This run uses the ASAP7 PDK with modified .lib files. The gates' delay, capacitance and power values were changed, so the results differ from those of the original ASAP7. The other PDK files (.lef, .gds, wire RC) are unchanged.

**config.mk**
```make
export PLATFORM = asap7
export DESIGN_NAME = noc_output_link_scheduler_flat
export DESIGN_NICKNAME = d
export VERILOG_FILES = /design/src/rtl/noc_output_link_scheduler_pkg.sv /design/src/rtl/noc_output_link_scheduler_if.sv /design/src/rtl/noc_output_link_scheduler_credit_counter.sv /design/src/rtl/noc_output_link_scheduler.sv /design/src/flat_wrapper.sv
export SDC_FILE = /design/constraint.sdc
export NUM_CORES = 1
export LEC_CHECK = 0
export BUFFER_PORTS_ARGS = -buffer_cell BUFx2_ASAP7_75t_R
export CAP_MARGIN = 40
export CELL_PAD_IN_SITES_DETAIL_PLACEMENT = 1
export CELL_PAD_IN_SITES_GLOBAL_PLACEMENT = 1
export CORE_ASPECT_RATIO = 1.25
export CORE_MARGIN = 1
export CORE_UTILIZATION = 40
export CORNER = WC
export DETAILED_ROUTE_END_ITERATION = 16
export PLACE_DENSITY = 0.75
export SYNTH_ARGS = -nofsm -noshare
export SYNTH_HDL_FRONTEND = slang
export SYNTH_SLANG_ARGS = --single-unit
export WC_NLDM_LIB_FILES = /design/modified/asap7sc7p5t_AO_RVT_SS_nldm_211120.lib /design/modified/asap7sc7p5t_INVBUF_RVT_SS_nldm_220122.lib /design/modified/asap7sc7p5t_OA_RVT_SS_nldm_211120.lib /design/modified/asap7sc7p5t_SIMPLE_RVT_SS_nldm_211120.lib /design/modified/asap7sc7p5t_SEQ_RVT_SS_nldm_220123.lib
```
**constraint.sdc**
```tcl
# times in ps, capacitances in fF
create_clock -name noc_clk -period 1570 [get_ports noc_clk]
set_input_delay 314 -clock noc_clk [delete_from_list [all_inputs] [get_ports noc_clk]]
set_output_delay 314 -clock noc_clk [all_outputs]
set_load 1 [all_outputs]
```
**src/rtl/noc_output_link_scheduler_pkg.sv**
```systemverilog
// Shared types and defaults for the router output-link scheduler.
package noc_output_link_scheduler_pkg;

    localparam int Noc_VC_Channel   = 4;
    localparam int Noc_link_credits = 4;

    typedef enum logic {
        SCHED_IDLE,
        SCHED_LOCKED
    } noc_sched_state_e;

endpackage

```
**src/rtl/noc_output_link_scheduler_if.sv**
```systemverilog
// VC FIFO / link-side signal bundle between the port control and the scheduler.
interface noc_output_link_scheduler_if
    import noc_output_link_scheduler_pkg::*;
#(
    parameter int CHANNELS = Noc_VC_Channel,
    parameter int CW       = $clog2(Noc_link_credits + 1)
);

    logic [CHANNELS-1:0]    vc_valid;
    logic [CHANNELS-1:0]    vc_sop;
    logic [CHANNELS-1:0]    vc_eop;
    logic [CHANNELS-1:0]    credit_return;
    logic [CHANNELS-1:0]    vc_pop;
    logic                   link_valid;
    logic [CHANNELS-1:0]    link_vc;
    logic [CHANNELS*CW-1:0] credit_count;
    logic                   locked;
    logic                   proto_err;

    modport master (
        output vc_valid, vc_sop, vc_eop, credit_return,
        input  vc_pop, link_valid, link_vc, credit_count, locked, proto_err
    );

    modport slave (
        input  vc_valid, vc_sop, vc_eop, credit_return,
        output vc_pop, link_valid, link_vc, credit_count, locked, proto_err
    );

endinterface

```
**src/rtl/noc_output_link_scheduler_credit_counter.sv**
```systemverilog
// Per-VC downstream credit counter; saturates at CREDITS and flags an excess return.
module noc_output_link_scheduler_credit_counter
    import noc_output_link_scheduler_pkg::*;
#(
    parameter int CREDITS = Noc_link_credits,
    parameter int CW      = $clog2(CREDITS + 1)
) (
    input  logic          noc_clk,
    input  logic          noc_rst_n,
    input  logic          dec_i,
    input  logic          inc_i,
    output logic [CW-1:0] count_o,
    output logic          nonzero_o,
    output logic          overflow_err_o
);

    localparam logic [CW-1:0] FULL = CW'(CREDITS);

    logic [CW-1:0] count_q;
    logic [CW-1:0] count_d;

    always_comb begin
        count_d        = count_q;
        overflow_err_o = 1'b0;
        if (inc_i && !dec_i) begin
            if (count_q == FULL) begin
                overflow_err_o = 1'b1;
            end else begin
                count_d = count_q + CW'(1);
            end
        end else if (dec_i && !inc_i) begin
            count_d = count_q - CW'(1);
        end
    end

    always_ff @(posedge noc_clk or negedge noc_rst_n) begin
        if (!noc_rst_n) begin
            count_q <= FULL;
        end else begin
            count_q <= count_d;
        end
    end

    assign count_o   = count_q;
    assign nonzero_o = (count_q != '0);

endmodule

```
**src/rtl/noc_output_link_scheduler.sv**
```systemverilog
// Packet-granular output-link scheduler: credit tracking, head-to-tail VC lock,
// and round-robin selection between VCs at packet boundaries.
module noc_output_link_scheduler
    import noc_output_link_scheduler_pkg::*;
#(
    parameter  int CHANNELS = Noc_VC_Channel,
    parameter  int CREDITS  = Noc_link_credits,
    localparam int CW       = $clog2(CREDITS + 1)
) (
    input  logic                         noc_clk,
    input  logic                         noc_rst_n,
    noc_output_link_scheduler_if.slave   bus
);

    function automatic logic [CHANNELS-1:0] rotate1(input logic [CHANNELS-1:0] v);
        logic [CHANNELS-1:0] r;
        r = '0;
        for (int i = 0; i < CHANNELS; i++) begin
            r[(i + 1) % CHANNELS] = v[i];
        end
        return r;
    endfunction

    // First request at or after the one-hot pointer, scanning a doubled vector to wrap.
    function automatic logic [CHANNELS-1:0] rr_pick(input logic [CHANNELS-1:0] req,
                                                    input logic [CHANNELS-1:0] ptr);
        logic [2*CHANNELS-1:0] dbl;
        logic [CHANNELS-1:0]   grant;
        logic                  found;
        int                    base;
        dbl   = {req, req};
        grant = '0;
        found = 1'b0;
        base  = 0;
        for (int i = 0; i < CHANNELS; i++) begin
            if (ptr[i]) base = i;
        end
        for (int i = 0; i < 2 * CHANNELS; i++) begin
            if (!found && i >= base && dbl[i]) begin
                grant[i % CHANNELS] = 1'b1;
                found               = 1'b1;
            end
        end
        return grant;
    endfunction

    noc_sched_state_e           state_q, state_d;
    logic [CHANNELS-1:0]        owner_q, owner_d;
    logic [CHANNELS-1:0]        rr_q, rr_d;
    logic [CHANNELS-1:0]        pop;
    logic [CHANNELS-1:0]        cand;
    logic [CHANNELS-1:0]        eligible;
    logic [CHANNELS-1:0]        nonzero;
    logic [CHANNELS-1:0]        ovf;
    logic [CHANNELS-1:0][CW-1:0] count;
    logic                       proto_err_d;
    logic                       link_valid_q;
    logic [CHANNELS-1:0]        link_vc_q;
    logic                       locked_q;
    logic                       proto_err_q;

    for (genvar g = 0; g < CHANNELS; g++) begin : g_credit
        noc_output_link_scheduler_credit_counter #(
            .CREDITS (CREDITS),
            .CW      (CW)
        ) u_cnt (
            .noc_clk        (noc_clk),
            .noc_rst_n      (noc_rst_n),
            .dec_i          (pop[g]),
            .inc_i          (bus.credit_return[g]),
            .count_o        (count[g]),
            .nonzero_o      (nonzero[g]),
            .overflow_err_o (ovf[g])
        );
    end

    assign eligible = bus.vc_valid & nonzero;

    always_comb begin
        state_d     = state_q;
        owner_d     = owner_q;
        rr_d        = rr_q;
        pop         = '0;
        cand        = eligible & bus.vc_sop;
        proto_err_d = |ovf;
        case (state_q)
            SCHED_IDLE: begin
                pop = rr_pick(cand, rr_q);
                // A non-head flit at a FIFO head outside a packet is a framing error.
                if (|(bus.vc_valid & ~bus.vc_sop)) proto_err_d = 1'b1;
                if (|pop) begin
                    if (|(pop & bus.vc_eop)) begin
                        rr_d = rotate1(pop);
                    end else begin
                        state_d = SCHED_LOCKED;
                        owner_d = pop;
                    end
                end
            end
            SCHED_LOCKED: begin
                pop = owner_q & eligible;
                if (|pop) begin
                    if (|(pop & bus.vc_sop)) proto_err_d = 1'b1;
                    if (|(pop & bus.vc_eop)) begin
                        state_d = SCHED_IDLE;
                        rr_d    = rotate1(owner_q);
                    end
                end
            end
            default: state_d = SCHED_IDLE;
        endcase
    end

    always_ff @(posedge noc_clk or negedge noc_rst_n) begin
        if (!noc_rst_n) begin
            state_q      <= SCHED_IDLE;
            owner_q      <= '0;
            rr_q         <= CHANNELS'(1);
            link_valid_q <= 1'b0;
            link_vc_q    <= '0;
            locked_q     <= 1'b0;
            proto_err_q  <= 1'b0;
        end else begin
            state_q      <= state_d;
            owner_q      <= owner_d;
            rr_q         <= rr_d;
            link_valid_q <= |pop;
            link_vc_q    <= pop;
            locked_q     <= (state_d == SCHED_LOCKED);
            proto_err_q  <= proto_err_d;
        end
    end

    assign bus.vc_pop       = pop;
    assign bus.link_valid   = link_valid_q;
    assign bus.link_vc      = link_vc_q;
    assign bus.credit_count = count;
    assign bus.locked       = locked_q;
    assign bus.proto_err    = proto_err_q;

endmodule
```
**src/flat_wrapper.sv**
```systemverilog
// flat-port wrapper written by rule: the top's interface ports become plain ports
module noc_output_link_scheduler_flat import noc_output_link_scheduler_pkg::*;
#(
    parameter  int CHANNELS = Noc_VC_Channel,
    parameter  int CREDITS  = Noc_link_credits,
    localparam int CW       = $clog2(CREDITS + 1)
)
  (noc_clk, noc_rst_n, bus_vc_valid, bus_vc_sop, bus_vc_eop, bus_credit_return, bus_vc_pop, bus_link_valid, bus_link_vc, bus_credit_count, bus_locked, bus_proto_err);
  noc_output_link_scheduler_if #(.CHANNELS(CHANNELS)) bus_i ();
  input  logic noc_clk;
  input  logic noc_rst_n;
  input wire logic [$bits(bus_i.vc_valid)-1:0] bus_vc_valid;
  input wire logic [$bits(bus_i.vc_sop)-1:0] bus_vc_sop;
  input wire logic [$bits(bus_i.vc_eop)-1:0] bus_vc_eop;
  input wire logic [$bits(bus_i.credit_return)-1:0] bus_credit_return;
  output wire logic [$bits(bus_i.vc_pop)-1:0] bus_vc_pop;
  output wire logic [$bits(bus_i.link_valid)-1:0] bus_link_valid;
  output wire logic [$bits(bus_i.link_vc)-1:0] bus_link_vc;
  output wire logic [$bits(bus_i.credit_count)-1:0] bus_credit_count;
  output wire logic [$bits(bus_i.locked)-1:0] bus_locked;
  output wire logic [$bits(bus_i.proto_err)-1:0] bus_proto_err;
  assign bus_i.vc_valid = bus_vc_valid;
  assign bus_i.vc_sop = bus_vc_sop;
  assign bus_i.vc_eop = bus_vc_eop;
  assign bus_i.credit_return = bus_credit_return;
  assign bus_vc_pop = bus_i.vc_pop;
  assign bus_link_valid = bus_i.link_valid;
  assign bus_link_vc = bus_i.link_vc;
  assign bus_credit_count = bus_i.credit_count;
  assign bus_locked = bus_i.locked;
  assign bus_proto_err = bus_i.proto_err;
  noc_output_link_scheduler #(.CHANNELS(CHANNELS), .CREDITS(CREDITS)) u_core (.noc_clk(noc_clk), .noc_rst_n(noc_rst_n), .bus(bus_i));
endmodule
```
**asap7_excerpts/config.mk**
```make
# Some lines of asap7/config.mk
# A value set with ?= is a default, which the design's own settings replace.
export DONT_USE_CELLS          = *x1p*_ASAP7* *xp*_ASAP7*
export DONT_USE_CELLS          += SDF* ICG*
export MIN_ROUTING_LAYER       ?= M2
export MIN_CLK_ROUTING_LAYER   ?= M4
export MAX_ROUTING_LAYER       ?= M7
```
**asap7_excerpts/tech.lef**
```lef
# Some lines of asap7/lef/asap7_tech_1x_201209.lef
LAYER M1
  TYPE ROUTING ;
  DIRECTION VERTICAL ;
  PITCH 0.036 ;
  WIDTH 0.018 ;
END M1
LAYER M2
  TYPE ROUTING ;
  DIRECTION HORIZONTAL ;
  WIDTH 0.018 ;
  PITCH 0.045 0.036 ;
END M2
LAYER M3
  TYPE ROUTING ;
  DIRECTION VERTICAL ;
  PITCH 0.036 ;
  WIDTH 0.018 ;
END M3
LAYER M4
  TYPE ROUTING ;
  DIRECTION HORIZONTAL ;
  PITCH 0.048 ;
  WIDTH 0.024 ;
END M4
LAYER M5
  TYPE ROUTING ;
  DIRECTION VERTICAL ;
  PITCH 0.048 ;
  WIDTH 0.024 ;
END M5
LAYER M6
  TYPE ROUTING ;
  DIRECTION HORIZONTAL ;
  PITCH 0.064 ;
  WIDTH 0.032 ;
END M6
LAYER M7
  TYPE ROUTING ;
  DIRECTION VERTICAL ;
  PITCH 0.064 ;
  WIDTH 0.032 ;
  TYPE ROUTING ;
  DIRECTION VERTICAL ;
END M7
# Some lines of asap7/lef/asap7sc7p5t_28_R_1x_220121a.lef
SITE asap7sc7p5t
  CLASS CORE ;
  SIZE 0.054 BY 0.270 ;
END asap7sc7p5t
```
**asap7_excerpts/setRC.tcl**
```tcl
# Some lines of asap7/setRC.tcl
# Resistance in kohm and capacitance in fF, per um of wire. Final timing uses extracted values instead.
set_layer_rc -layer M2 -resistance 4.62311E-02 -capacitance 1.84542E-01
set_layer_rc -layer M3 -resistance 3.63251E-02 -capacitance 1.53955E-01
set_layer_rc -layer M4 -resistance 2.03083E-02 -capacitance 1.89434E-01
set_layer_rc -layer M5 -resistance 1.93005E-02 -capacitance 1.71593E-01
set_layer_rc -layer M6 -resistance 1.18619E-02 -capacitance 1.76146E-01
set_layer_rc -layer M7 -resistance 1.25311E-02 -capacitance 1.47030E-01
set_wire_rc -signal -resistance 3.23151E-02 -capacitance 1.73323E-01
set_wire_rc -clock -resistance 5.13971E-02 -capacitance 1.44549E-01
```
**asap7_excerpts/modified/cells.lib**
```liberty
/* modified .lib (not the original values) */
/* An excerpt, not the whole library; the values are the modified ones that the flow read. Cells:
   for some kinds of gate, the type with the most instances after synthesis of the first run. It
   also covers part of the worst setup path after layout of the first run. Delay tables are given
   for some arcs of that path, cut to the rows and columns near its slews and loads. Where several
   tables fit an arc's edges, the slowest sets its delay; tables that set no delay on this path are
   left out. The other tables are samples, cut to their first index points. All files have the units
   and conditions of the first. Everything else is left out. */
/* /design/modified/asap7sc7p5t_AO_RVT_SS_nldm_211120.lib (modified) */
library (asap7sc7p5t_AO_RVT_SS_nldm_211120) {
  delay_model : table_lookup;
  capacitive_load_unit (1,ff);
  leakage_power_unit : "1pW";
  time_unit : "1ps";
  voltage_unit : "1V";
  nom_voltage : 0.63;
  lu_table_template (delay_template_7x7_x1) {
    variable_1 : input_net_transition;
    variable_2 : total_output_net_capacitance;
  }
  cell (AO21x1_ASAP7_75t_R) {
    area : 0.08748;
    leakage_power () {
      value : 2042.33;
    }
    pin (Y) {
      direction : output;
      function : "(A1 * A2) + (B)";
    }
    pin (A1) {
      direction : input;
      capacitance : 0.514506;
    }
    pin (A2) {
      direction : input;
      capacitance : 0.528252;
    }
    pin (B) {
      direction : input;
      capacitance : 0.529141;
    }
  }
  cell (AO32x2_ASAP7_75t_R) {
    area : 0.13122;
    pin (Y) {
      direction : output;
      function : "(A1 * A2 * A3) + (B1 * B2)";
      timing () {
        related_pin : "B2";
        timing_sense : positive_unate;
        timing_type : combinational;
        when : "(A1 * A2 * !A3 * B1)";
        cell_rise (delay_template_7x7_x1) {
          index_1 ("40, 80");
          index_2 ("2.88, 5.76, 11.52");
          values ( \
            "72.4514, 87.0876, 112.677", \
            "84.5665, 99.3474, 125.042" \
          );
        }
      }
    }
    pin (A1) {
      direction : input;
      capacitance : 0.473206;
    }
    pin (A2) {
      direction : input;
      capacitance : 0.383305;
    }
    pin (A3) {
      direction : input;
      capacitance : 0.430545;
    }
    pin (B1) {
      direction : input;
      capacitance : 0.416971;
    }
    pin (B2) {
      direction : input;
      capacitance : 0.37331;
    }
  }
}
/* /design/modified/asap7sc7p5t_INVBUF_RVT_SS_nldm_220122.lib (modified) */
library (asap7sc7p5t_INVBUF_RVT_SS_nldm_211120) {
  lu_table_template (delay_template_7x7_x1) {
    variable_1 : input_net_transition;
    variable_2 : total_output_net_capacitance;
  }
  power_lut_template (power_template_7x7_x1) {
    variable_1 : input_transition_time;
    variable_2 : total_output_net_capacitance;
  }
  cell (BUFx2_ASAP7_75t_R) {
    area : 0.0729;
    leakage_power () {
      value : 1584.16;
    }
    pin (Y) {
      direction : output;
      function : "A";
      timing () {
        related_pin : "A";
        timing_sense : positive_unate;
        timing_type : combinational;
        cell_fall (delay_template_7x7_x1) {
          index_1 ("20, 40, 80");
          index_2 ("1.44, 2.88");
          values ( \
            "38.5613, 44.0002", \
            "46.7874, 52.2352", \
            "59.7707, 65.5797" \
          );
        }
      }
    }
    pin (A) {
      direction : input;
      capacitance : 0.450785;
    }
  }
  cell (INVx1_ASAP7_75t_R) {
    area : 0.04374;
    leakage_power () {
      value : 940.52;
    }
    pin (Y) {
      direction : output;
      function : "!A";
      timing () {
        related_pin : "A";
        timing_sense : negative_unate;
        timing_type : combinational;
        cell_rise (delay_template_7x7_x1) {
          index_1 ("5, 10");
          index_2 ("0.72, 1.44");
          values ( \
            "18.2823, 26.9069", \
            "21.5381, 30.2222" \
          );
        }
      }
      internal_power () {
        related_pin : "A";
        rise_power (power_template_7x7_x1) {
          index_1 ("5, 10, 20");
          index_2 ("0.72, 1.44");
          values ( \
            "0.116013, 0.117804", \
            "0.112696, 0.115249", \
            "0.108896, 0.110661" \
          );
        }
      }
    }
    pin (A) {
      direction : input;
      capacitance : 0.590341;
    }
  }
}
/* /design/modified/asap7sc7p5t_OA_RVT_SS_nldm_211120.lib (modified) */
library (asap7sc7p5t_OA_RVT_SS_nldm_211120) {
  lu_table_template (delay_template_7x7_x1) {
    variable_1 : input_net_transition;
    variable_2 : total_output_net_capacitance;
  }
  cell (OA211x2_ASAP7_75t_R) {
    area : 0.11664;
    leakage_power () {
      value : 1997.8;
    }
    pin (Y) {
      direction : output;
      function : "(A1 * B * C) + (A2 * B * C)";
      timing () {
        related_pin : "A1";
        timing_sense : positive_unate;
        timing_type : combinational;
        cell_rise (delay_template_7x7_x1) {
          index_1 ("5, 10, 20");
          index_2 ("1.44, 2.88, 5.76");
          values ( \
            "42.374, 49.6814, 61.9135", \
            "43.928, 51.2175, 63.4644", \
            "47.2446, 54.5554, 66.7809" \
          );
        }
      }
    }
    pin (A1) {
      direction : input;
      capacitance : 0.434417;
    }
    pin (A2) {
      direction : input;
      capacitance : 0.462147;
    }
    pin (B) {
      direction : input;
      capacitance : 0.350344;
    }
    pin (C) {
      direction : input;
      capacitance : 0.36015;
    }
  }
}
/* /design/modified/asap7sc7p5t_SIMPLE_RVT_SS_nldm_211120.lib (modified) */
library (asap7sc7p5t_SIMPLE_RVT_SS_nldm_211120) {
  lu_table_template (delay_template_7x7_x1) {
    variable_1 : input_net_transition;
    variable_2 : total_output_net_capacitance;
  }
  power_lut_template (power_template_7x7_x1) {
    variable_1 : input_transition_time;
    variable_2 : total_output_net_capacitance;
  }
  cell (AND2x2_ASAP7_75t_R) {
    area : 0.08748;
    leakage_power () {
      value : 2574.64;
    }
    pin (Y) {
      direction : output;
      function : "(A * B)";
      internal_power () {
        related_pin : "B";
        rise_power (power_template_7x7_x1) {
          index_1 ("5, 10");
          index_2 ("1.44, 2.88, 5.76");
          values ( \
            "0.129129, 0.134755, 0.139752", \
            "0.12755, 0.132803, 0.137937" \
          );
        }
      }
    }
    pin (A) {
      direction : input;
      capacitance : 0.434071;
    }
    pin (B) {
      direction : input;
      capacitance : 0.475676;
    }
  }
  cell (AND3x1_ASAP7_75t_R) {
    area : 0.08748;
    pin (Y) {
      direction : output;
      function : "(A * B * C)";
      timing () {
        related_pin : "B";
        timing_sense : positive_unate;
        timing_type : combinational;
        cell_rise (delay_template_7x7_x1) {
          index_1 ("40, 80");
          index_2 ("0.72, 1.44, 2.88");
          values ( \
            "51.3366, 58.4648, 70.9559", \
            "60.6623, 68.0915, 80.871" \
          );
        }
      }
    }
    pin (A) {
      direction : input;
      capacitance : 0.532208;
    }
    pin (B) {
      direction : input;
      capacitance : 0.495799;
    }
    pin (C) {
      direction : input;
      capacitance : 0.495033;
    }
  }
  cell (NAND2x1_ASAP7_75t_R) {
    area : 0.08748;
    leakage_power () {
      value : 1121.89;
    }
    pin (Y) {
      direction : output;
      function : "(!A) + (!B)";
      timing () {
        related_pin : "B";
        timing_sense : negative_unate;
        timing_type : combinational;
        cell_rise (delay_template_7x7_x1) {
          index_1 ("40, 80, 160");
          index_2 ("1.44, 2.88, 5.76");
          values ( \
            "41.1428, 54.9115, 80.9596", \
            "55.0371, 73.6757, 101.898", \
            "74.306, 100.147, 138.858" \
          );
        }
      }
    }
    pin (A) {
      direction : input;
      capacitance : 1.02664;
    }
    pin (B) {
      direction : input;
      capacitance : 1.02613;
    }
  }
  cell (NAND2x2_ASAP7_75t_R) {
    area : 0.1458;
    pin (Y) {
      direction : output;
      function : "(!A) + (!B)";
      timing () {
        related_pin : "A";
        timing_sense : negative_unate;
        timing_type : combinational;
        cell_fall (delay_template_7x7_x1) {
          index_1 ("40, 80, 160");
          index_2 ("1.44, 2.88");
          values ( \
            "25.3228, 31.1795", \
            "32.1721, 39.8167", \
            "39.8675, 50.8001" \
          );
        }
      }
    }
    pin (A) {
      direction : input;
      capacitance : 1.98825;
    }
    pin (B) {
      direction : input;
      capacitance : 2.12115;
    }
  }
  cell (NOR2x1_ASAP7_75t_R) {
    area : 0.08748;
    leakage_power () {
      value : 1988.22;
    }
    pin (Y) {
      direction : output;
      function : "(!A * !B)";
      timing () {
        related_pin : "A";
        timing_sense : negative_unate;
        timing_type : combinational;
        cell_rise (delay_template_7x7_x1) {
          index_1 ("5, 10, 20");
          index_2 ("0.72, 1.44, 2.88");
          values ( \
            "21.6143, 28.8219, 43.0799", \
            "24.144, 31.4052, 45.7217", \
            "28.5234, 35.8388, 50.2425" \
          );
        }
      }
    }
    pin (A) {
      direction : input;
      capacitance : 0.705154;
    }
    pin (B) {
      direction : input;
      capacitance : 0.716741;
    }
  }
  cell (OR4x1_ASAP7_75t_R) {
    area : 0.10206;
    leakage_power () {
      value : 939.985;
    }
    pin (Y) {
      direction : output;
      function : "(A) + (B) + (C) + (D)";
      timing () {
        related_pin : "A";
        timing_sense : positive_unate;
        timing_type : combinational;
        cell_rise (delay_template_7x7_x1) {
          index_1 ("5, 10");
          index_2 ("0.72, 1.44");
          values ( \
            "30.3531, 38.0367", \
            "33.3038, 40.9888" \
          );
        }
      }
    }
    pin (A) {
      direction : input;
      capacitance : 0.404411;
    }
    pin (B) {
      direction : input;
      capacitance : 0.372212;
    }
    pin (C) {
      direction : input;
      capacitance : 0.369273;
    }
    pin (D) {
      direction : input;
      capacitance : 0.383211;
    }
  }
  cell (TIEHIx1_ASAP7_75t_R) {
    area : 0.04374;
    leakage_power () {
      value : 0.835105;
    }
    pin (H) {
      direction : output;
      function : "1";
    }
  }
  cell (XNOR2x2_ASAP7_75t_R) {
    area : 0.16038;
    leakage_power () {
      value : 4657.54;
    }
    pin (Y) {
      direction : output;
      function : "(A * B) + (!A * !B)";
      timing () {
        related_pin : "A";
        timing_sense : positive_unate;
        timing_type : combinational;
        when : "B";
        cell_rise (delay_template_7x7_x1) {
          index_1 ("5, 10, 20");
          index_2 ("1.44, 2.88, 5.76");
          values ( \
            "56.3953, 66.8031, 84.7859", \
            "58.7358, 69.1472, 87.1318", \
            "63.3486, 73.741, 91.7311" \
          );
        }
      }
    }
    pin (A) {
      direction : input;
      capacitance : 0.857081;
    }
    pin (B) {
      direction : input;
      capacitance : 0.815851;
    }
  }
}
/* /design/modified/asap7sc7p5t_SEQ_RVT_SS_nldm_220123.lib (modified) */
library (asap7sc7p5t_SEQ_RVT_SS_nldm_220123) {
  lu_table_template (delay_template_7x7) {
    variable_1 : input_net_transition;
    variable_2 : total_output_net_capacitance;
  }
  power_lut_template (passive_power_template_7x1) {
    variable_1 : input_transition_time;
  }
  cell (DFFASRHQNx1_ASAP7_75t_R) {
    area : 0.37908;
    leakage_power () {
      value : 4524.96;
    }
    pin (QN) {
      direction : output;
      function : "IQN";
      timing () {
        related_pin : "CLK";
        timing_sense : non_unate;
        timing_type : rising_edge;
        cell_rise (delay_template_7x7) {
          index_1 ("5, 10, 20");
          index_2 ("0.72, 1.44, 2.88");
          values ( \
            "83.7063, 92.7315, 107.697", \
            "85.7509, 94.7924, 109.754", \
            "89.8783, 98.9284, 113.892" \
          );
        }
      }
    }
    pin (CLK) {
      direction : input;
      capacitance : 0.334166;
      internal_power () {
        when : "(!D * !RESETN * !SETN * !QN)";
        rise_power (passive_power_template_7x1) {
          index_1 ("5, 10, 20");
          values ( \
            "0.360856, 0.358183, 0.35395" \
          );
        }
      }
    }
    pin (D) {
      direction : input;
      capacitance : 0.406414;
    }
    pin (RESETN) {
      direction : input;
      capacitance : 0.542099;
    }
    pin (SETN) {
      direction : input;
      capacitance : 0.790336;
    }
    ff (IQN,IQNN) {
      clear : "!SETN";
      clocked_on : "CLK";
      next_state : "!D";
      preset : "!RESETN";
    }
  }
}
```
Results with the modified .lib:
== Word level (Yosys, flattened, before mapping) ==
Cells that the tools add are included.

* Flip-flop bits (word level): 27
* Input bits: 18
* Output and inout bits: 23
* Logic and storage cells: 172

* $add $sub $neg: 8
* $lt $le $gt $ge: 8
* Equal/unequal tests: 12
* Multiplexer cells: 64
* Bitwise gates (word level): 10
* Reductions and logical operators: 60

{| class="wikitable"
|+ Operator list
! operator !! count
|-
| 4-bit by 32-bit >= comparator with 1-bit output, first input constant || 4
|-
| 3-bit by 32-bit >= comparator with 1-bit output, first input constant || 2
|-
| 1-bit two-way mux || 41
|-
| 3-bit two-way mux || 12
|-
| 1-bit by 32-bit >= comparator with 1-bit output, first input constant || 1
|-
| 2-bit by 32-bit >= comparator with 1-bit output, first input constant || 1
|-
| 32-bit two-way mux || 1
|-
| 4-bit OR reduction || 8
|-
| 4-bit AND || 7
|-
| 1-bit logical AND || 23
|-
| 4-bit two-way mux || 4
|-
| 4-bit case mux with 2 select lines || 2
|-
| 1-bit logical NOT || 15
|-
| 3-bit by 1-bit adder with 3-bit output, second input constant || 4
|-
| 3-bit equality test, second input constant || 4
|-
| 2-bit != test, second input constant || 6
|-
| 3-bit nonzero test || 4
|-
| 3-bit by 1-bit subtractor with 3-bit output, second input constant || 4
|-
| 2-bit AND reduction || 4
|-
| 2-bit nonzero test || 4
|-
| 2-bit two-way mux || 2
|-
| 2-bit by 1-bit != test with 1-bit output, second input constant || 2
|-
| 4-bit NOT || 1
|-
| 1-bit case mux with 2 select lines || 2
|-
| 3 further kinds || 4
|}

== Depth between registers and ports, before layout ==
Gate-level depths: netlist of the first run.

* Depth in word-level cells: 51
* Gate-level depth with buffers: 9
* Depth with buffers taken out: 7

== Modules after synthesis ==
From an unflattened synthesis of the first run, not the netlist that was laid out.

* Cells, all modules: 216
* Area, all modules: 28.358 um^2

{| class="wikitable"
|+ Modules (own cells, without submodules)
! module !! instances !! cells each !! area each (um^2) !! seq. area each (um^2)
|-
| noc_output_link_scheduler || 1 || 120 || 15.586 || 5.307
|-
| noc_output_link_scheduler_credit_counter || 4 || 24 || 3.193 || 1.137
|}

== Least setup slack after synthesis of the first run ==
Ideal clock, no wire load.

* Path type: input to output
* Start: input bus_vc_valid[2]
* End: output bus_vc_pop[1]
* Arrival: 674.6 ps
* Data required time: 1256.0 ps
* Path slack: 581.4 ps
* Stages: 7
* Buffers on the path: 2
* Path through: BUFx6f > AND3x1 > AO32x2 > AOI221x1 > NAND2x1 > NAND2x2 > BUFx2

* Cells in the longest elaborated chain, start to end: 21

{| class="wikitable"
|+ RTL lines
! element !! line !! source
|-
| from (decl) || flat_wrapper.sv:12 || <nowiki>input wire logic [$bits(bus_i.vc_valid)-1:0] bus_vc_valid;</nowiki>
|-
| 4-bit AND * || noc_output_link_scheduler.sv:77 || <nowiki>assign eligible = bus.vc_valid & nonzero;</nowiki>
|-
| 4-bit AND * || noc_output_link_scheduler.sv:84 || <nowiki>cand = eligible & bus.vc_sop;</nowiki>
|-
| 1-bit logical AND * || noc_output_link_scheduler.sv:39 || <nowiki>if (!found && i >= base && dbl[i]) begin</nowiki>
|-
| 1-bit two-way mux * || noc_output_link_scheduler.sv:39 ||
|-
| 1-bit two-way mux * || noc_output_link_scheduler.sv:86 || <nowiki>case (state_q)</nowiki>
|-
| 1-bit logical NOT || noc_output_link_scheduler.sv:39 ||
|-
| 1-bit logical AND (2 in a row) || noc_output_link_scheduler.sv:39 ||
|-
| 1-bit two-way mux * || noc_output_link_scheduler.sv:39 ||
|-
| [... 2 more ...] || - ||
|-
| 1-bit logical AND (2 in a row) || noc_output_link_scheduler.sv:39 ||
|-
| 1-bit two-way mux * || noc_output_link_scheduler.sv:39 ||
|-
| 1-bit two-way mux * || noc_output_link_scheduler.sv:86 ||
|-
| 1-bit logical NOT * || noc_output_link_scheduler.sv:39 ||
|-
| 1-bit logical AND * (2 in a row) || noc_output_link_scheduler.sv:39 ||
|-
| 1-bit two-way mux * || noc_output_link_scheduler.sv:39 ||
|-
| 1-bit two-way mux * || noc_output_link_scheduler.sv:86 ||
|-
| 4-bit case mux with 2 select lines * || noc_output_link_scheduler.sv:86 ||
|-
| to (decl) || flat_wrapper.sv:16 || <nowiki>output wire logic [$bits(bus_i.vc_pop)-1:0] bus_vc_pop;</nowiki>
|}

Every way passes the cells marked *; elsewhere a longest branch is shown, timed or not. The select of a mux whose other input is x is not followed.

== Final worst setup path of the first run ==
Ends and elaborated chain as after synthesis.

== Cells and area after synthesis of the first run, for the excerpt's cell types ==
{| class="wikitable"
|+ Instances and area
! cell type !! count !! area (um^2)
|-
| INVx1 || 35 || 1.531
|-
| DFFASRHQNx1 || 26 || 9.856
|-
| AND2x2 || 15 || 1.312
|-
| AND3x1 || 14 || 1.225
|-
| AO21x1 || 12 || 1.050
|-
| NAND2x1 || 11 || 0.962
|-
| OR4x1 || 10 || 1.021
|-
| BUFx2 || 10 || 0.729
|-
| OA211x2 || 7 || 0.816
|-
| XNOR2x2 || 6 || 0.962
|-
| NOR2x1 || 6 || 0.525
|-
| NAND2x2 || 3 || 0.437
|-
| AO32x2 || 1 || 0.131
|-
| TIEHIx1 || 1 || 0.044
|-
| other types (32) || 88 || 12.174
|-
| total || 245 || 32.776
|}

== Cell delays on the worst setup path of the routed design of the first run ==
Loads are pin plus wire capacitance. Wire resistance can move a delay away from a plain table lookup.

* Path type: input to output
* Arrival at the input port: 314.0 ps

{| class="wikitable"
|+ Arc by arc
! cell type !! timing arc !! edge in and out !! wire delay to the input (ps) !! slew at the input (ps) !! fanout !! load (fF) !! cell delay (ps)
|-
| BUFx2 || A -> Y || rise -> rise || 0.0 || 0.1 || 7 || 4.84 || 40.1
|-
| AND3x1 || B -> Y || rise -> rise || 0.1 || 48.5 || 2 || 1.93 || 64.7
|-
| AO32x2 || B2 -> Y || rise -> rise || 0.3 || 48.2 || 6 || 4.37 || 82.3
|-
| AOI221x1 || A2 -> Y || rise -> fall || 0.6 || 60.3 || 3 || 2.40 || 66.0
|-
| NAND2x1 || B -> Y || fall -> rise || 0.2 || 108.2 || 3 || 3.42 || 88.8
|-
| NAND2x2 || A -> Y || rise -> fall || 0.4 || 107.2 || 3 || 1.63 || 35.9
|-
| BUFx2 || A -> Y || fall -> fall || 0.1 || 47.7 || 1 || 1.23 || 48.5
|}

* Arrival: 742.2 ps
* Data required time: 1256.0 ps
* Path slack: 513.8 ps

Results with the modified .lib:
==> results of run 1 <==
-- state kept, by name (all words and copies together), names as in the netlist --
name                           flops
u_core.g_credit.u_cnt.count_o     12
u_core.bus.link_vc                 4
u_core.owner_q                     4
u_core.rr_q                        3
u_core.bus.link_valid              1
u_core.bus.proto_err               1
u_core.state_q                     1
-- routing by layer --
layer | global-route usage (%) | routed length [microns] | vias to the layer above
M6 | 0 | 0 | 0
M2 | 16.38 | 268 | 1398
M5 | 1.386 | 14 | 0
M7 | 0 | 0 | -
M1 | - | - | 936
M3 | 14.76 | 355 | 152
M4 | 2.125 | 68 | 22
-- cell families (layout without fill, tap and decap cells) --
kind of cell	after synthesis	count (layout)	synth area share, %
buffers and inverters	57	81	12.06
flip-flops	26	26	30.07
XOR/XNOR	9	9	4.537
AO/OA/AOI/OAI	60	60	23.44
AND/OR/NAND/NOR	92	92	29.76
other	1	26	0.1335
-- final cells by class --
class                      instances  area, sq um
sequential                        26        9.856
tap                               74        2.158
fill                             554        43.40
inverter                          36        1.589
timing repair buffer              42        3.091
tie                               26        1.137
multi-input combinational        161        18.92
clock buffer                       3       0.2187
-- per-stage QoR --
stage / std cells / cell area (sq um) / setup WS, ps
after floorplan: 270 / 33.87 / 581.4
after global placement: 365 / 36.76 / 535.1
after detailed placement: 365 / 36.76 / 520.5
after CTS: 368 / 36.97 / 520.1
after global routing: 368 / 36.97 / 504.4
final: 368 / 36.97 / 513.8
-- Yosys cell counts, types with 6 or more instances --
library cell	instances	share of area [%]
NAND2x1	11	2.9
AND3x1	14	3.7
OR2x2	6	1.6
NOR2x1	6	1.6
OA211x2	7	2.5
BUFx2	10	2.2
AND2x2	15	4.0
AO21x1	12	3.2
AND4x1	10	3.1
XNOR2x2	6	2.9
OR4x1	10	3.1
DFFASRHQNx1	26	30
INVx1	35	4.7
-- worst paths after layout --
| path | start | to | cells past startpoint |
|---|---|---|---|
| min in group asynchronous | noc_rst_n | u_core.g_credit[1].u_cnt.count_o[0]$_DFFE_PN0P_ | 1 |
| setup / recovery | bus_vc_valid[2] | bus_vc_pop[1] | 7 |
| hold / removal | u_core.rr_q[1]$_DFFE_PN0P_ | u_core.rr_q[1]$_DFFE_PN0P_ | 1 |
| hold reg to reg | u_core.rr_q[1]$_DFFE_PN0P_ | u_core.rr_q[1]$_DFFE_PN0P_ | 1 |
| max in group asynchronous | noc_rst_n | u_core.g_credit[3].u_cnt.count_o[2]$_DFFE_PN1P_ | 1 |
| setup reg to reg | u_core.g_credit[0].u_cnt.count_o[1]$_DFFE_PN0P_ | u_core.g_credit[2].u_cnt.count_o[1]$_DFFE_PN0P_ | 6 |
-- power groups by stage --
stage | sequential, mW | clock [mW] | combinational, mW
2_1_floorplan | 0.0362 | 0 | 0.0381
3_3_place_gp | 0.0407 | 0 | 0.0347
3_5_place_dp | 0.0408 | 0 | 0.0351
4_1_cts | 0.0401 | 0.00549 | 0.0352
5_1_grt | 0.0407 | 0.00585 | 0.0368
6_report | 0.0400 | 0.00519 | 0.0349
==> Flow_metrics.wiki, run 1 <==
{| class="wikitable"
! Metric !! Value
|-
| Final Critical Period || 1056 ps
|-
| Number of I/O port buffers || 40
|-
| Final hold violation count || 0
|-
| Part of the power in combinational logic || 43.6%
|-
| Synthesized area divided by synthesized cell count || 0.1338 sq um
|-
| H-tree lvl count || 1
|-
| Largest net degree at the start of global routing || 27
|-
| Clock Power Share || 6.5%
|-
| Most common cell type on the critical path || BUFx2
|-
| Total Power Consumption || 80.11 uW
|-
| Post-synth ARST share || 100.0%
|-
| Cell row count || 37
|-
| Maximum buffer depth of the clock tree || 2
|-
| TritonCTS clock tree || built
|-
| Worst supply voltage drop on vdd || 0.4626 mV
|-
| Number of nets in the layout || 314
|-
| Combined global-route utilization of all metal layers || 7.119%
|-
| Reg2reg setup slack || 864 ps
|-
| Number of global-route vias before repair || 2318
|-
| Tightest hold margin || 112.0 ps
|-
| Data required time at the worst endpoint || 1256 ps
|-
| Kind of launch point of the worst setup path || input pin
|-
| Die area || 122.4 sq um
|-
| Vias || 2508
|-
| Diodes inserted || 0
|-
| Result of the run || finished, final reports clean
|-
| Post-CTS Setup Bufs || 0
|-
| Initial core utilization || 40.78%
|-
| Largest fanout of any net on the critical path || 7
|-
| Setup repair after global routing missed its margin || false
|-
| Cell leakage power || 397.3 nW
|-
| FF+latch count, synth || 26
|-
| GRT overflow || 0
|-
| DRT Pass-1 Iters || 3
|-
| Final setup vio count || 0
|-
| End-of-flow core utilization || 46.00%
|-
| Sw frac || 33.71%
|-
| Synth-to-Final Area Change || 12.81%
|-
| Most used flip-flop cell after synthesis || DFFASRHQNx1
|-
| Critical Setup Path Class || input pin to primary output
|-
| Half-perimeter wire length of the detailed placement result || 575.6 microns
|-
| P_sw || 27.00 uW
|-
| Root buf cell || BUFx2
|-
| HP Class || register to register
|-
| Core box area || 80.38 sq um
|-
| Sum of buffers and inverters on the critical path || 2
|-
| Latest clock arrival within the worst-skew pair || 82 ps
|-
| Worst setup EP type || primary output
|-
| Maximum frequency from static timing analysis || 946.8 MHz
|-
| CTS-repair resized insts || 0
|-
| Count of hold buffers inserted by post-cts repair || 0
|-
| Category of cells accounting for the largest share of critical-path delay || simple AND/OR/NAND/NOR gates
|-
| Count of pins over their slew limit || 0
|-
| Arrival time of data at the critical path endpoint || 742 ps
|-
| Setup Skew || 7.123 ps
|-
| Final weighted congestion in routability-driven placement || 0.5449
|-
| Commonest non-fill, non-tap cells in the layout || BUFx2 (43), INVx1 (35), DFFASRHQNx1 (26), TIEHIx1 (26), AND2x2 (15)
|-
| Post-synthesis cell count || 245
|-
| Slew headroom || 31.23%
|-
| Power Density || 2167 nW/um^2
|-
| Violation count after the first detailed-routing iteration || 28
|-
| Chip width || 10.10 microns
|-
| Setup total negative slack || 0 ps
|-
| Number of buffers created by CTS || 3
|-
| DRC violations left || 0
|-
| Remaining antenna violation count || 0
|-
| Routed wirelength normalized by instance count || 1.918 microns
|-
| Delay of the slowest cell on the worst path || 89 ps
|-
| Max Cap Viol || 0
|-
| Register clock-pin slew on the reported worst setup and hold paths || 62 ps
|-
| Cell variety after synth || 46
|-
| Portion of the clock cycle consumed by the worst path in the final layout || 67.27%
|-
| Ratio of cells with drive above 1 in the final layout || 34.69%
|-
| Most frequent standard cell in the layout excluding fill and tap cells || BUFx2
|-
| Portion of the post-synthesis area used by sequential elements || 30.07%
|-
| Cell with the largest stage delay on the worst path || NAND2x1
|-
| Summed instance area of the synthesized netlist || 32.78 sq um
|-
| Die height || 12.12 microns
|-
| Clock sink total || 26
|-
| Count of yosys warnings during synthesis || 1
|-
| I/O pin total || 41
|-
| Routed via count divided by cell count || 6.815
|-
| Total Routed Length || 706 microns
|-
| Internal cell power || 52.71 uW
|-
| Tightest Pin Transition || 220.1 ps
|-
| Cell Chain, Critical Path || BUFx2 -> AND3x1 -> AO32x2 -> AOI221x1 -> NAND2x1 -> NAND2x2 -> BUFx2
|-
| Sequential share of power || 49.9%
|-
| Global-route wire length before repair || 1129 microns
|}
(Power assumes the default switching activity.)
==> run 2, diff against run 1 <==
- ABC_AREA: unset -> 1
- PLACE_DENSITY: 0.75 -> 0.76
- clock period: 1570 -> 1082 ps (I/O delays scaled with it)
Results with the modified .lib:
==> run 2 against run 1 <==
Against the previous run:
- area after synthesis is 5.3% lower
- clock power increased by 67%
- utilization increased by 2.1 points
- cell count up 3.0%
- die area is 4.3% lower
- via count decreased by 15%
- sequential cell count did not move
- sequential share of layout area up 0.28 points
- first-iteration DRC count rose by 54%
==> Flow_metrics.wiki, run 2 <==
{| class="wikitable"
! Metric !! Value
|-
| Area occupied by multi-input gates || 17.66 sq um (-6.7%)
|-
| DRT Pass-1 Iters || 3 (unchanged)
|-
| Main area contributors after synthesis || DFFASRHQNx1 (32%), OAI21x1 (14%), NOR2x1 (8.5%), INVx1 (5.9%), NAND2x1 (4.5%)
|-
| Cell variety after synth || 37 (-20%)
|-
| Post-synth ARST share || 100.0% (unchanged)
|-
| Worst supply voltage drop on vdd || 0.6075 mV (+31%)
|-
| Ratio of cells with drive above 1 in the final layout || 29.64% (-5.1 points)
|-
| Synthesized area divided by synthesized cell count || 0.1257 sq um (-6.0%)
|-
| Routed wirelength normalized by instance count || 1.594 microns (-17%)
|-
| Kind of launch point of the worst setup path || register
|-
| GRT overflow || 0 (unchanged)
|-
| Cell row count || 36 (-2.7%)
|-
| Arrival time of data at the critical path endpoint || 723 ps (-19 ps)
|-
| Levels on crit path || 9 (+2)
|-
| Cell with the largest stage delay on the worst path || DFFASRHQNx1
|-
| Total Power Consumption || 122.8 uW (+53%)
|-
| Portion of the clock cycle consumed by the worst path in the final layout || 86.81%
|-
| Count of hold buffers inserted by post-cts repair || 0 (unchanged)
|-
| Global-route wire length before repair || 1015 microns (-10%)
|-
| Register clock-pin slew on the reported worst setup and hold paths || 75 ps (+13 ps)
|-
| Sum of buffers and inverters on the critical path || 2 (unchanged)
|-
| Worst setup EP type || primary output
|-
| Final hold violation count || 0 (unchanged)
|-
| FF+latch count, synth || 26 (unchanged)
|-
| H-tree lvl count || 1 (unchanged)
|-
| Number of inserted filler cells in the final layout || 581 (+4.9%)
|-
| Xor/xnor cell area share of the yosys netlist || 4.836% (+0.30 points)
|-
| Total Routed Length || 604 microns (-14%)
|-
| Final weighted congestion in routability-driven placement || 0.5376 (-1.3%)
|-
| Half-perimeter wire length of the detailed placement result || 518.8 microns (-9.9%)
|-
| Reg2reg setup slack || 279 ps (-585 ps)
|-
| Tightest hold margin || 103.3 ps (-8.712 ps)
|-
| Diodes inserted || 0 (unchanged)
|-
| Area fraction in compound gates after synthesis || 24.88% (+1.4 points)
|-
| Result of the run || finished, final reports clean
|-
| Power Density || 3355 nW/um^2 (+55%)
|-
| Register area || 9.856 sq um (unchanged)
|-
| HP Class || register to register
|-
| FF-to-FF Start || u_core.g_credit[0].u_cnt.count_o[0]$_DFFE_PN0P_
|-
| Delay of the slowest cell on the worst path || 153 ps (+64 ps)
|-
| Critical Setup Path Class || register to primary output
|-
| Maximum frequency from static timing analysis || 1065 MHz
|-
| Violation count after the first detailed-routing iteration || 43 (+54%)
|-
| Most common cell type on the critical path || OAI21x1
|-
| Remaining antenna violation count || 0 (unchanged)
|-
| Number of global-route vias before repair || 2236 (-3.5%)
|-
| Largest net degree at the start of global routing || 27 (unchanged)
|-
| TritonCTS clock tree || built
|-
| R2r worst-path depth || 11 (+5)
|-
| Latest clock arrival within the worst-skew pair || 86 ps (+5 ps)
|-
| Setup total negative slack || 0 ps (unchanged)
|-
| Post-synthesis cell count || 247 (+0.82%)
|-
| Die area || 117.1 sq um (-4.3%)
|-
| Commonest cells in the netlist || INVx1 (42), OAI21x1 (37), NOR2x1 (30)
|-
| Clock sink total || 26 (unchanged)
|-
| Commonest non-fill, non-tap cells in the layout || BUFx2 (43), INVx1 (42), OAI21x1 (37)
|-
| Max Cap Viol || 0 (unchanged)
|-
| Chip width || 9.881 microns (-2.1%)
|-
| Data required time at the worst endpoint || 866 ps (-390 ps)
|-
| Root buf cell || BUFx2
|-
| Cell Chain, Critical Path || NAND2x2 -> OAI21x1 -> NOR3x1 -> NOR2x2 -> AND3x1 -> OAI21x1 -> AO21x2 -> INVx4 -> BUFx2
|-
| Synth-to-Final Area Change || 17.84%
|-
| Portion of the post-synthesis area used by sequential elements || 31.74% (+1.7 points)
|-
| Final Critical Period || 939.3 ps
|-
| Total placed cells including tap cells || 375 (+2.7%)
|-
| CTS-repair resized insts || 0 (unchanged)
|-
| Post-synth top area cell || DFFASRHQNx1
|-
| Combined global-route utilization of all metal layers || 6.767% (-0.35 points)
|-
| I/O pin total || 41 (unchanged)
|-
| Setup repair after global routing missed its margin || false
|-
| Final setup vio count || 0 (unchanged)
|-
| Hold EP || u_core.g_credit[1].u_cnt.count_o[1]$_DFFE_PN0P_
|-
| Routed via count divided by cell count || 5.625 (-17%)
|-
| Count of pins over their slew limit || 0 (unchanged)
|-
| Number of standard cells in the final layout excluding fillers || 379 (+3.0%)
|-
| DRC violations left || 0 (unchanged)
|-
| Tightest Pin Transition || 201.5 ps (-18.53 ps)
|-
| Count of yosys warnings during synthesis || 1 (unchanged)
|-
| Cell count of the worst hold path || 1 (unchanged)
|-
| Number of I/O port buffers || 40 (unchanged)
|-
| Max reg flops || 12 (unchanged)
|-
| Largest fanout of any net on the critical path || 5 (-2)
|-
| Slew headroom || 37.02% (+5.8 points)
|-
| Die height || 11.85 microns (-2.2%)
|-
| Category of cells accounting for the largest share of critical-path delay || simple AND/OR/NAND/NOR gates
|-
| Most numerous cell in the Yosys netlist || INVx1
|-
| Largest family of logic cells by synthesized area || simple AND/OR/NAND/NOR gates
|-
| Capturing point of the worst reg2reg path || u_core.state_q$_DFF_PN0_
|-
| Fraction of synthesized cell area taken by the top area cell type || 31.74% (+1.7 points)
|-
| Summed instance area of the synthesized netlist || 31.06 sq um (-5.3%)
|-
| Synthesized-area fraction occupied by and/or/nand/nor cells || 27.14% (-2.6 points)
|-
| Number of buffers created by CTS || 3 (unchanged)
|-
| Area share of fa/ha/maj cells after synthesis || 0% (unchanged)
|-
| Startpoint of the most critical hold path || u_core.g_credit[1].u_cnt.count_o[1]$_DFFE_PN0P_
|-
| Most used flip-flop cell after synthesis || DFFASRHQNx1
|-
| Number of nets in the layout || 326 (+3.8%)
|-
| Cell leakage power || 403.7 nW (+1.6%)
|-
| Maximum buffer depth of the clock tree || 2 (unchanged)
|-
| Vias || 2132 (-15%)
|-
| Core box area || 76.11 sq um (-5.3%)
|-
| Most frequent standard cell in the layout excluding fill and tap cells || BUFx2
|-
| Initial core utilization || 40.80% (about the same)
|-
| Setup Skew || 8.774 ps (+1.652 ps)
|-
| Post-CTS Setup Bufs || 0 (unchanged)
|}
==> run 2: cell types whose count changed after synthesis, moves of 6 or more <==
cell     delta
OR4x1       -8
OAI21x1    +34
NOR2x1     +24
AND4x1     -10
INVx1       +7
AND3x1      -8
AND2x2      -7
AO21x1      -7
OA211x2     -6
==> run 2: cell families (layout without fill, tap and decap cells) <==
| family | count (synthesis) | after routing |
|---|---|---|
| xor+xnor | 9 | 9 |
| buf+inv | 62 | 97 |
| compound gates | 67 | 67 |
| flops | 26 | 26 |
| simple gates | 82 | 82 |
| other cells | 1 | 26 |
==> run 2: power by group <==
group / switching [mW] / internal (mW)
Sequential: 0.00806 / 0.0449
Combinational: 0.0296 / 0.0311
Clock: 0.00609 / 0.00259
==> run 2: layout make-up <==
cell class	count	share of cell area (%)
flip-flops and latches	26	26.93
repair buffers	41	8.207
inverters	52	7.012
clock inverters	1	0.1594
tie cells	26	3.108
well taps	72	5.737
clock buffers	3	0.5976
multi-input cells	158	48.25
==> run 2: worst max path at each step <==
stage,start,end,slack [ps]
floorplan,bus_vc_sop[1],bus_vc_pop[0],243
global placement,bus_vc_sop[1],bus_vc_pop[0],174
detailed placement,bus_vc_sop[1],bus_vc_pop[0],164
CTS,u_core.g_credit[0].u_cnt.count_o[0]$_DFFE_PN0P_,bus_vc_pop[0],138
global route,u_core.g_credit[0].u_cnt.count_o[0]$_DFFE_PN0P_,bus_vc_pop[0],101
finish,u_core.g_credit[0].u_cnt.count_o[0]$_DFFE_PN0P_,bus_vc_pop[0],143
==> run 2: metal layers <==
| layer | vias to the layer above | routed length (microns) | global-route usage, % |
|---|---|---|---|
| M7 | - | 0 | 0 |
| M6 | 0 | 0 | 0 |
| M5 | 0 | 26 | 2.000 |
| M4 | 25 | 36 | 1.455 |
| M3 | 71 | 330 | 16.05 |
| M2 | 1172 | 212 | 13.02 |
| M1 | 864 | - | - |
==> run 2: worst register-to-register path, stage by stage (launching register included) <==
cell,delay (ps)
DFFASRHQNx1,153
NAND2x2,63
OAI21x1,39
NOR3x1,64
NOR2x2,65
NAND2x1,41
NOR2x1,48
AO21x1,63
AOI21x1,47
NAND2x2,50
OR2x2,101
NAND2x1,35
==> run 2: metrics by stage <==
step	worst slack [ps]	area [sq um]	util, %
floorplan	243.0	32.15	-
global placement	173.9	36.32	47.72
detailed placement	163.9	36.32	47.72
CTS	137.9	36.60	48.08
global route	101.4	36.60	48.08
finish	142.7	36.60	48.08
